<file path="config.mk">
export PLATFORM = asap7
export DESIGN_NAME = ram_access_ctrl
export DESIGN_NICKNAME = d
export VERILOG_FILES = /design/src/rtl/ram_access_ctrl.sv
export SDC_FILE = /design/constraint.sdc
export NUM_CORES = 1
export LEC_CHECK = 0
export CAP_MARGIN = 5
export CORE_MARGIN = 1.5
export CORE_UTILIZATION = 40
export CORNER = BC
export CTS_CLUSTER_SIZE = 40
export DETAILED_ROUTE_END_ITERATION = 8
export DONT_BUFFER_PORTS = 1
export GPL_ROUTABILITY_DRIVEN = 0
export GPL_TIMING_DRIVEN = 0
export MAX_ROUTING_LAYER = M5
export PLACE_DENSITY = 0.56
export SETUP_SLACK_MARGIN = 15.0
export SLEW_MARGIN = 20
export SYNTH_ARGS = -nofsm -noshare
export SYNTH_HDL_FRONTEND = slang
export SYNTH_SLANG_ARGS = --single-unit
</file>
<file path="constraint.sdc">
# times in ps, capacitances in fF
create_clock -name clk -period 485 [get_ports clk]
set_input_delay 24.25 -clock clk [delete_from_list [all_inputs] [get_ports clk]]
set_output_delay 24.25 -clock clk [all_outputs]
set_load 2 [all_outputs]
</file>
<file path="src/rtl/ram_access_ctrl.sv">
// Initiator-side controller for the 4-bit x 4K data RAM: bank/character address
// registers, single-request read/write sequencing and a whole-bank fill sequencer.
module ram_access_ctrl #(
  parameter int ADDR_W = 12,
  parameter int DATA_W = 4
) (
  input  logic              clk,
  input  logic              rstN,
  input  logic              dclWe,
  input  logic [ADDR_W-9:0] dclData,
  input  logic              srcWe,
  input  logic [7:0]        srcData,
  input  logic              reqValid,
  input  logic              reqWrite,
  input  logic [DATA_W-1:0] reqData,
  input  logic              postInc,
  output logic              reqReady,
  output logic              rspValid,
  output logic [DATA_W-1:0] rspData,
  input  logic              fillStart,
  input  logic [DATA_W-1:0] fillData,
  output logic              fillBusy,
  output logic              fillDone,
  output logic              ramWe,
  output logic              ramRe,
  output logic [ADDR_W-1:0] ramAddr,
  output logic [DATA_W-1:0] ramWdata,
  input  logic [DATA_W-1:0] ramRdata
);

  typedef enum logic [1:0] {IDLE, ACCESS, RESP, FILL} state_e;

  state_e              state_q, state_d;
  logic [ADDR_W-9:0]   bank_q, bank_d;
  logic [7:0]          src_q, src_d;
  logic                ramWe_q, ramWe_d;
  logic                ramRe_q, ramRe_d;
  logic [ADDR_W-1:0]   ramAddr_q, ramAddr_d;
  logic [DATA_W-1:0]   ramWdata_q, ramWdata_d;
  logic                rspValid_q, rspValid_d;
  logic [DATA_W-1:0]   rspData_q, rspData_d;
  logic                fillBusy_q, fillBusy_d;
  logic                fillDone_q, fillDone_d;
  logic                accept;
  logic [7:0]          cnt;

  // During a fill the low address byte is the fill counter and the upper bits
  // hold the bank latched at fill start, so no separate copies are kept.
  assign cnt    = ramAddr_q[7:0];
  assign accept = (state_q == IDLE) && !fillStart && reqValid;

  always_ff @(posedge clk or negedge rstN) begin
    if (!rstN) begin
      state_q    <= IDLE;
      bank_q     <= '0;
      src_q      <= '0;
      ramWe_q    <= 1'b0;
      ramRe_q    <= 1'b0;
      ramAddr_q  <= '0;
      ramWdata_q <= '0;
      rspValid_q <= 1'b0;
      rspData_q  <= '0;
      fillBusy_q <= 1'b0;
      fillDone_q <= 1'b0;
    end else begin
      state_q    <= state_d;
      bank_q     <= bank_d;
      src_q      <= src_d;
      ramWe_q    <= ramWe_d;
      ramRe_q    <= ramRe_d;
      ramAddr_q  <= ramAddr_d;
      ramWdata_q <= ramWdata_d;
      rspValid_q <= rspValid_d;
      rspData_q  <= rspData_d;
      fillBusy_q <= fillBusy_d;
      fillDone_q <= fillDone_d;
    end
  end

  always_comb begin
    state_d = state_q;
    unique case (state_q)
      IDLE:    if (fillStart) state_d = FILL;
               else if (reqValid) state_d = ACCESS;
      ACCESS:  state_d = RESP;
      RESP:    state_d = IDLE;
      FILL:    if (cnt == 8'hFF) state_d = IDLE;
      default: state_d = IDLE;
    endcase
  end

  always_comb begin
    ramWe_d    = 1'b0;
    ramRe_d    = 1'b0;
    ramAddr_d  = ramAddr_q;
    ramWdata_d = ramWdata_q;
    rspValid_d = 1'b0;
    rspData_d  = rspData_q;
    fillBusy_d = 1'b0;
    fillDone_d = 1'b0;
    unique case (state_q)
      IDLE: begin
        if (fillStart) begin
          ramWe_d    = 1'b1;
          ramAddr_d  = {bank_q, 8'h00};
          ramWdata_d = fillData;
          fillBusy_d = 1'b1;
        end else if (reqValid) begin
          ramAddr_d  = {bank_q, src_q};
          ramWdata_d = reqData;
          ramWe_d    = reqWrite;
          ramRe_d    = !reqWrite;
        end
      end
      ACCESS: begin
        rspData_d  = ramRe_q ? ramRdata : ramWdata_q;
        rspValid_d = 1'b1;
      end
      RESP: ;
      FILL: begin
        if (cnt == 8'hFF) begin
          fillDone_d = 1'b1;
        end else begin
          ramWe_d    = 1'b1;
          fillBusy_d = 1'b1;
          ramAddr_d  = {ramAddr_q[ADDR_W-1:8], 8'(cnt + 8'd1)};
        end
      end
      default: ;
    endcase
  end

  // An explicit SRC load beats the post-increment of an accepted request.
  always_comb begin
    bank_d = dclWe ? dclData : bank_q;
    src_d  = src_q;
    if (srcWe)                src_d = srcData;
    else if (accept && postInc) src_d = 8'(src_q + 8'd1);
  end

  assign reqReady = (state_q == IDLE);
  assign rspValid = rspValid_q;
  assign rspData  = rspData_q;
  assign fillBusy = fillBusy_q;
  assign fillDone = fillDone_q;
  assign ramWe    = ramWe_q;
  assign ramRe    = ramRe_q;
  assign ramAddr  = ramAddr_q;
  assign ramWdata = ramWdata_q;

endmodule

</file>
==> results of run 1 <==
state kept, by name, indices dropped and copies added, names as in the netlist:
register / cells
ramAddr: 12
rspValid: 1
fillBusy: 1
state_q: 2
src_q: 8
bank_q: 4
rspData: 4
ramRe: 1
fillDone: 1
ramWe: 1
ramWdata: 4
how the worst min path moves through the flow:
stage | slack [ps] | startpoint | end
CTS | 0.4 | ramRdata[0] | rspData[0]
finish | 1 | ramRdata[3] | rspData[3]
detailed placement | 8 | rstN | src_q[4]
floorplan | 7 | rstN | bank_q[0]
global route | 0.5 | srcData[4] | src_q[4]
global placement | 8 | rstN | src_q[4]
worst register-to-register path: stages (launching register included):
cell         delay (ps)
DFFASRHQNx1          62
OR3x1                38
OR5x1                48
OAI21x1              13
AO21x1               14
cell type report:
type	instances	area share, %
inverters	45	5.11
flip-flops and latches	39	38.1
multi-input cells	134	37.3
repair buffers	29	5.45
well taps	64	4.81
clock buffers	7	1.99
tie cells	39	4.40
plain buffers	12	2.82
cell usage in the layout (no fill, tap or decap), types with 5 or more instances in the layout:
master       count
BUFx2           39
AOI21x1          5
AO21x1          20
AO32x1           7
AND2x2           9
OR3x1            8
TIEHIx1         39
OA211x2          7
NAND2x1         14
NOR2x1          13
INVx1           44
BUFx3            5
OR4x1            5
OAI21x1          6
DFFASRHQNx1     39
OA21x2           9
power breakdown:
group          total [mW]  internal, mW  switching [mW]
registers           0.203         0.168          0.0347
logic               0.245         0.106           0.138
clock network      0.0763        0.0371          0.0392
per-layer routing:
metal	vias up	wire length, microns	track usage [%]	part of all wire, %
M1	872	-	-	-
M2	1284	269	12.6	39
M3	124	314	11.0	46
M4	35	59	2.41	8.6
M5	0	46	3.00	6.7
M6	0	0	-	0
M7	-	0	-	0
logic make-up after synthesis:
| logic type | share of synthesized area (%) |
|---|---|
| xor gates and xnor gates | 2.12 |
| and+or+nand+nor | 19.6 |
| other | 0.135 |
| DFF | 45.7 |
| AOI/OAI and AO/OA | 23.0 |
| buffers and inverters | 9.50 |
timing repair:
item,CTS,global route
hold buffers,28,1
endpoints found under the hold margin,57,1
endpoints found under the setup margin,0,0
==> metrics, run 1 <==
Max FO, Critical Path 7; Hold Slack 1.42 ps; r2r startpoint ramAddr[0]; Placed Cells incl. Taps 333; Reg clk slew, reported paths 27 ps; Die ar. 144 sq um; max-cap violations 0; drt drc 0; synth cell count leaders 44 x INVx1, 39 x DFFASRHQNx1, 20 x AO21x1; # nets final between 300 and 400; Bufs and invs on worst path 0; CP endpoint kind flip-flop; clock sink count 39; RSZ-0062 raised after global routing no; IO buf count 0; sequential area share after synthesis 45.7%; core box area 77.4 sq um; post-route setup slack about 300 ps; Critical Path Start Type flip-flop; CP Depth 4; # fillers 460; Post-DRT Antenna Nets 0; Post-Layout Cell Count roughly 370; starting density of the core 41.8%; Post-CTS Setup Repair Bufs 0; Post-Route WL 689 microns; TritonCTS buffer count 5; Required @ worst endpoint 511 ps; final setup fails 0; Setup crit end ramAddr[7]; area of the multi-input gates 14.5 sq um; Worst setup startpoint ramAddr[0]; H-Tree Depth 2; crit path DAT about 210 ps; Clock Latency Late Sink 39 ps; worst reg-to-reg path cell count 4; final hold vios 0; CTS Root Cell BUFx2; r2r setup slk roughly 300 ps; Die Y 12.0 microns; skew final 3.18 ps; Crit Path Class reg -> reg; Worst Hold Path Cells 4; Critical R2R Capture ramAddr[7]; synth-to-layout area growth 19.8%; number of cell rows 32; vias in the first global route between 2000 and 2500; Synth top area share 45.7%; CP max-delay cell DFFASRHQNx1; post-cts resize count 0; largest net degree at the start of global routing 40; Final Cell Area between 30 and 40 sq um; via count 2315; Mapped Cells 231; CTS tree built; sequential cell area 14.8 sq um; Peak supply drop between 0.002 and 0.003 V; ranking of synthesized cells by area DFFASRHQNx1 46%, INVx1 5.9%, AO21x1 5.4%; CP peak stage delay 62 ps; first-pass GRT wire length ~1.1 mm; Max transition margin around 58%; vias per std cell 6.27; antenna cells 0; leakage 17.4 nW; Post-Syn Area roughly 32 sq um; Placed Area 35.9 sq um; CP top delay family simple AND/OR/NAND/NOR gates; status finished, final reports clean; GRT Total Usage 7.67%; flops & latches, synth 39; worst-margin pin slew 135 ps; drt pass-1 iters 3; post-layout min period approximately 190 ps; FMAX between 5000 and 6000 MHz; Total Power roughly 0.52 mW; Util after Layout 50.1%; ys async rst share 100%; io pins 58; grt ovf 0; Post-DP HPWL 506 microns; ys flop type DFFASRHQNx1; leading area contributor after synthesis DFFASRHQNx1; Die X 12.0 microns; Clock Path Buffers 2; Power Density 13500 nW/um^2; most frequent cell after synthesis INVx1; Avg Cell Area, Syn 0.140 sq um; setup_tns 0 ps; crit-path cells OR3x1 -> OR5x1 -> OAI21x1 -> AO21x1; Hold WC Path Type in -> reg; Yosys cell types 33; fin. max-slew vios 0; Synth warnings 1; Final Cycle Share 38.5%; DRT iter0 DRCs 52; Place WS 304 ps; fraction of layout cells with a size suffix above 1 28.5%; routed len/inst 1.87 microns
Note: power is estimated with default switching activity, not from simulation.
==> inputs of run 2 (changes only) <==
Clock period 485 ps to 180 ps, I/O delays scaled along.
==> run 2 against run 1 <==
Compared with the run above:
- combinational power rose to 3.3 times the previous value
- largest power group unchanged
- routed wire length up 6.8%
- clock skew up 0.58 ps
- sequential power rose to 2.6 times the previous value
- sequential cell count unchanged
- power rose to 3.0 times the previous value
- final cell count up 17%
==> metrics, run 2 (synthesis results as in run 1) <==
max-cap violations 0 (unchanged); Post-DP HPWL 493 microns (was 506 microns); CP endpoint kind flip-flop (unchanged); CP peak stage delay 43 ps (was 62 ps); antenna cells 0 (unchanged); crit path DAT 199 ps (was 213 ps); CP top delay family flip-flops (was simple AND/OR/NAND/NOR gates); skew final 3.76 ps (was 3.18 ps); IO buf count 0 (unchanged); vias in the first global route 2486 (was 2223); Final Cycle Share 95.8% (was 38.5%); RSZ-0062 raised after global routing yes (was no); final hold vios 0 (unchanged); most common cell after layout, fill and taps aside BUFx2 (was INVx1); Peak supply drop 0.00767 V (was 0.00250 V); Util after Layout 56.6% (was 50.1%); Clock Path Buffers 2 (unchanged); Hold WC Path Type in -> async (was in -> reg); starting density of the core 41.8% (unchanged); largest net degree at the start of global routing 40 (unchanged); worst reg-to-reg path cell count 6 (was 4); number of cell rows 32 (unchanged); most frequent cells in the layout 77 x BUFx2, 44 x INVx1, 39 x DFFASRHQNx1, 39 x TIEHIx1, 23 x BUFx3 (was 44 x INVx1, 39 x BUFx2, 39 x DFFASRHQNx1, 39 x TIEHIx1, 20 x AO21x1); Die ar. 144 sq um (unchanged); FMAX 5800 MHz (was 5360 MHz); final setup fails 0 (unchanged); CTS Root Cell BUFx2 (unchanged); switch share 39.2% (was 40.5%); io pins 58 (unchanged); leakage 21.6 nW (was 17.4 nW); CP Depth 6 (was 4); Clock Latency Late Sink 39 ps (about the same); sequential cell area 14.8 sq um (unchanged); H-Tree Depth 2 (unchanged); Power Density 35400 nW/um^2 (was 13500 nW/um^2); # fillers 447 (was 460); Int Power 0.942 mW (was 0.312 mW); Reg clk slew, reported paths 28 ps (was 27 ps); Max transition margin 58.7% (was 57.7%); Max FO, Critical Path 7 (unchanged); GRT Total Usage 8.17% (was 7.67%); combinational share of power 52.3% (was 46.7%); via count 2587 (was 2315); DRT iter0 DRCs 63 (was 52); CP max-delay cell DFFASRHQNx1 (unchanged); post-layout min period 172 ps (was 187 ps); Post-DRT Antenna Nets 0 (unchanged); fin. max-slew vios 0 (unchanged); Critical Path Start Type flip-flop (unchanged); routed len/inst 1.71 microns (was 1.87 microns); area of the multi-input gates 14.5 sq um (about the same); TritonCTS buffer count 5 (unchanged); core box area 77.4 sq um (unchanged); Psw 0.607 mW (was 0.212 mW); grt ovf 0 (unchanged); status finished, final reports clean (unchanged); CTS tree built (unchanged); power share of the clock group 14.0% (was 14.6%); worst-margin pin slew 132 ps (was 135 ps); setup_tns 0 ps (unchanged); Crit Path Class reg -> reg (unchanged); first-pass GRT wire length 1.20 mm (was 1.10 mm); vias per std cell 6.02 (was 6.27); drt pass-1 iters 3 (unchanged); Die X 12.0 microns (unchanged); Post-Route WL 736 microns (was 689 microns); Bufs and invs on worst path 2 (was 0); # nets final 397 (was 337); Largest register FFs 12 (unchanged); Seq pwr share 33.7% (was 38.7%); fraction of layout cells with a size suffix above 1 40.7% (was 28.5%); crit-path cells BUFx3 -> OA211x2 -> BUFx6f -> AND5x2 -> XNOR2x1 -> AO21x2 (was OR3x1 -> OR5x1 -> OAI21x1 -> AO21x1); clock sink count 39 (unchanged); Die Y 12.0 microns (unchanged); Required @ worst endpoint 206 ps (was 511 ps); drt drc 0 (unchanged); synth-to-layout area growth 35.3% (was 19.8%)
## run 2: routing by layer
layer	vias to the layer above	wire length (microns)	GRT usage, %
M2	1408	287	14.1
M3	153	343	12.1
M7	-	0	-
M5	0	34	2.36
M6	0	0	-
M4	33	71	2.16
M1	993	-	-
## run 2: final cells by class
type | count | share of cell area [%]
plain buffers | 12 | 2.93
clock buffers | 7 | 1.76
clock inverters | 1 | 0.166
inverters | 45 | 4.53
multi-input cells | 134 | 33.1
flip-flops and latches | 39 | 33.8
well taps | 64 | 4.26
tie cells | 39 | 3.89
repair buffers | 89 | 15.6
## run 2: worst paths after layout
path | from | endpoint | slack, ps
worst max-delay path | state_q[0] | src_q[2] | 8
worst min-delay path | rstN | ramAddr[11] | 0.6
worst max register to register | state_q[0] | src_q[2] | 8
worst min register to register | ramWdata[1] | ramWdata[1] | 41
max in group asynchronous | rstN | ramAddr[0] | 149
min in group clk | dclWe | bank_q[1] | 2
## run 2: per-stage QoR
| stage | std cells | power [mW] | area [sq um] | worst slack, ps | hold slack (ps) |
|---|---|---|---|---|---|
| final | 430 | 1.55 | 43.8 | 7.54 | 0.567 |
| after global routing | 430 | 1.61 | 43.8 | 3.37 | 0.258 |
| after CTS | 425 | 1.54 | 43.3 | 7.76 | 0.196 |
| after detailed placement | 333 | 1.19 | 35.9 | 2.72 | -6.69 |
| after global placement | 333 | 1.19 | 35.9 | 3.77 | -6.75 |
| after floorplan | 269 | 1.12 | 34.0 | 13.6 | -7.90 |
## run 2: timing repair
item	4_1_cts	5_1_grt
hold buffers	68	0
resized for setup	7	2
setup endpoints to repair	20	23
endpoints found under the hold margin	62	0
setup buffers	15	5
pin swaps	8	7
gates cloned	1	0
## run 2: power groups by stage
stage / Combinational [mW] / Sequential, mW / Clock (mW)
finish: 0.810 / 0.522 / 0.217
global route: 0.852 / 0.531 / 0.229
CTS: 0.797 / 0.523 / 0.219
detailed placement: 0.634 / 0.556 / 0
global placement: 0.630 / 0.556 / 0
floorplan: 0.573 / 0.543 / 0
==> inputs of run 3 (changes only) <==
Settings changed: ABC_AREA from default to 1, CTS_CLUSTER_DIAMETER from default to 20.
==> run 3 against run 2 <==
Compared with the run above:
- the run now ends with hold timing unresolved
- via count is 3.9% lower
- final cell count up 6.5%
- setup slack improved by 5.3 ps
==> metrics, run 3 <==
# nets final 423 (was 397); Mapped Cells 249 (was 231); largest net degree at the start of global routing 40 (unchanged); Yosys cell types 27 (was 33); Clock Path Buffers 2 (unchanged); post-layout min period 167 ps (was 172 ps); Psw 0.199 mW (was 0.607 mW); post-route setup slack 12.9 ps (was 7.54 ps); antenna cells 0 (unchanged); drt drc 0 (unchanged); most frequent cell after synthesis INVx1 (unchanged); TritonCTS buffer count 5 (unchanged); GRT Total Usage 7.84% (was 8.17%); Synth warnings 1 (unchanged); CTS tree built (unchanged); fin. max-slew vios 0 (unchanged); cell mode on critical path NAND2x1; Required @ worst endpoint 210 ps (was 206 ps); DRT iter0 DRCs 38 (was 63); grt ovf 0 (unchanged); CP peak stage delay 52 ps (was 43 ps); r2r startpoint state_q[0] (unchanged); Post-DRT Antenna Nets 0 (unchanged); max-cap violations 0 (unchanged); number of cell rows 33 (was 32); RSZ-0062 raised after global routing yes (unchanged); worst-margin pin slew 154 ps (was 132 ps); most common cell after layout, fill and taps aside BUFx2 (unchanged); vias in the first global route 2530 (was 2486); ys flop type DFFASRHQNx1 (unchanged); synth cell count leaders 44 x INVx1, 39 x DFFASRHQNx1, 30 x NAND2x1 (was 44 x INVx1, 39 x DFFASRHQNx1, 20 x AO21x1); starting density of the core 41.3% (was 41.8%); Total Power 0.643 mW (was 1.55 mW); clock sink count 39 (unchanged); most frequent cells in the layout 77 x BUFx2, 43 x INVx1, 39 x DFFASRHQNx1, 39 x TIEHIx1, 27 x NOR2x1 (was 77 x BUFx2, 44 x INVx1, 39 x DFFASRHQNx1, 39 x TIEHIx1, 23 x BUFx3); setup_tns 0 ps (unchanged); Avg Cell Area, Syn 0.135 sq um (was 0.140 sq um); Max transition margin 51.9% (was 58.7%); io pins 58 (unchanged); ys async rst share 100% (unchanged); Hold WC Path Type in -> async (unchanged); Final Cell Area 46.3 sq um (was 43.8 sq um); failing checks hold timing; Post-DP HPWL 487 microns (was 493 microns); status complete, but fails checks (was finished, final reports clean); Bufs and invs on worst path 1 (was 2); Worst setup startpoint state_q[0] (unchanged); core box area 81.3 sq um (was 77.4 sq um); first-pass GRT wire length 1.17 mm (was 1.20 mm); Power Density 13900 nW/um^2 (was 35400 nW/um^2); Synth top area share 44.0% (was 45.7%); Placed Area 37.4 sq um (was 35.9 sq um); Crit Path Class reg -> reg (unchanged); flops & latches, synth 39 (unchanged); IO buf count 0 (unchanged); routed len/inst 1.55 microns (was 1.71 microns); Die ar. 148 sq um (was 144 sq um); drt pass-1 iters 3 (unchanged); Critical Path Start Type flip-flop (unchanged); Clock Latency Late Sink 40 ps (was 39 ps); Int Power 0.444 mW (was 0.942 mW); ranking of synthesized cells by area DFFASRHQNx1 44%, NAND2x1 7.8%, NOR2x1 7.3% (was DFFASRHQNx1 46%, INVx1 5.9%, AO21x1 5.4%); H-Tree Depth 2 (unchanged); CP max-delay cell DFFASRHQNx1 (unchanged); leakage 27.6 nW (was 21.6 nW); combinational share of power 21.7% (was 52.3%); power share of the clock group 34.0% (was 14.0%); Largest register FFs 12 (unchanged); Seq pwr share 44.2% (was 33.7%); CP endpoint kind flip-flop (unchanged); synth-to-layout area growth 37.8% (was 35.3%); switch share 30.9% (was 39.2%); Die X 12.2 microns (was 12.0 microns); Max FO, Critical Path 8 (was 7); CTS Root Cell BUFx2 (unchanged); Reg clk slew, reported paths 29 ps (was 28 ps); vias per std cell 5.43 (was 6.02); crit path DAT 197 ps (was 199 ps); skew final 3.77 ps (was 3.76 ps); fraction of layout cells with a size suffix above 1 40.1% (was 40.7%); Die Y 12.2 microns (was 12.0 microns); leading area contributor after synthesis DFFASRHQNx1 (unchanged); via count 2486 (was 2587); final setup fails 0 (unchanged); crit-path cells NAND2x1 -> AO21x1 -> BUFx6f -> NAND2x2 -> OR2x4 -> NAND2x1 (was BUFx3 -> OA211x2 -> BUFx6f -> AND5x2 -> XNOR2x1 -> AO21x2); Post-Syn Area 33.6 sq um (was 32.4 sq um); final hold vios 7 (was 0); Place WS -14.1 ps (was 2.72 ps); Post-Route WL 711 microns (was 736 microns); FMAX 5980 MHz (was 5800 MHz); Final Cycle Share 92.9% (was 95.8%); Hold Slack -8.64 ps (was 0.567 ps); sequential area share after synthesis 44.0% (was 45.7%); CP top delay family simple AND/OR/NAND/NOR gates (was flip-flops); Peak supply drop 0.00455 V (was 0.00767 V)
==> run 3: changes by cell type after synthesis, moves of 5 or more <==
cell | previous run | this run
XOR2x2 | 0 | 6
AND2x2 | 9 | 14
NAND2x1 | 14 | 30
OAI21x1 | 6 | 18
OAI22x1 | 1 | 6
OA211x2 | 7 | 0
AO32x1 | 7 | 0
OR3x1 | 8 | 0
NOR2x1 | 13 | 28
OR4x1 | 5 | 0
==> run 3: metal layers <==
metal / up-vias / track usage [%] / wire length, microns
M2: 1347 / 12.4 / 267
M1: 1017 / - / -
M4: 28 / 2.26 / 60
M7: - / - / 0
M3: 94 / 12.8 / 356
M6: 0 / - / 0
M5: 0 / 1.86 / 26
==> run 3: final timing paths <==
| check | depth (start not counted) | slack (ps) | to |
|---|---|---|---|
| setup / recovery | 6 | 13 | ramAddr[3] |
| hold / removal | 2 | -9 | ramAddr[3] |
| setup reg to reg | 6 | 13 | ramAddr[3] |
| hold reg to reg | 1 | 40 | rspData[2] |
| max in group asynchronous | 2 | 146 | ramAddr[10] |
| min in group clk | 5 | 0.1 | src_q[7] |
==> run 3: power groups by stage <==
stage / clock network (mW) / registers [mW] / logic [mW]
detailed placement: 0 / 0.295 / 0.0876
finish: 0.219 / 0.284 / 0.140
floorplan: 0 / 0.293 / 0.0817
CTS: 0.222 / 0.284 / 0.135
global placement: 0 / 0.295 / 0.0869
global route: 0.234 / 0.286 / 0.148
==> run 3: repair_timing <==
action | in CTS | in global routing
pin swaps | 9 | 6
endpoints found under the hold margin | 64 | 2
hold buffers | 66 | 3
gates cloned | 1 | 0
setup buffers | 21 | 6
endpoints found under the setup margin | 27 | 21
resized for setup | 4 | 8
==> run 3: cell families after synthesis <==
family | synth area share [%]
compound gates | 21.2
xor+xnor | 3.34
buf+inv | 8.33
flops | 44.0
other cells | 0.130
simple gates | 23.1
==> run 3: area by class of cell <==
cell class | count | area [sq um]
Buffer | 7 | 0.860
Clock buffer | 7 | 0.773
Clock inverter | 1 | 0.0729
Fill cell | 472 | 35.0
Inverter | 46 | 2.11
Multi-Input combinational cell | 156 | 16.5
Sequential cell | 39 | 14.8
Tap cell | 66 | 1.92
Tie cell | 39 | 1.71
Timing Repair Buffer | 97 | 7.63
==> run 3: per-stage QoR <==
stage	instances	hold WS [ps]	utilization (%)
2_1_floorplan	287	-7.90	-
3_3_place_gp	353	-6.01	46.0
3_5_place_dp	353	-6.47	46.0
4_1_cts	449	0.0346	55.6
5_1_grt	458	0.370	57.0
6_report	458	-8.64	57.0
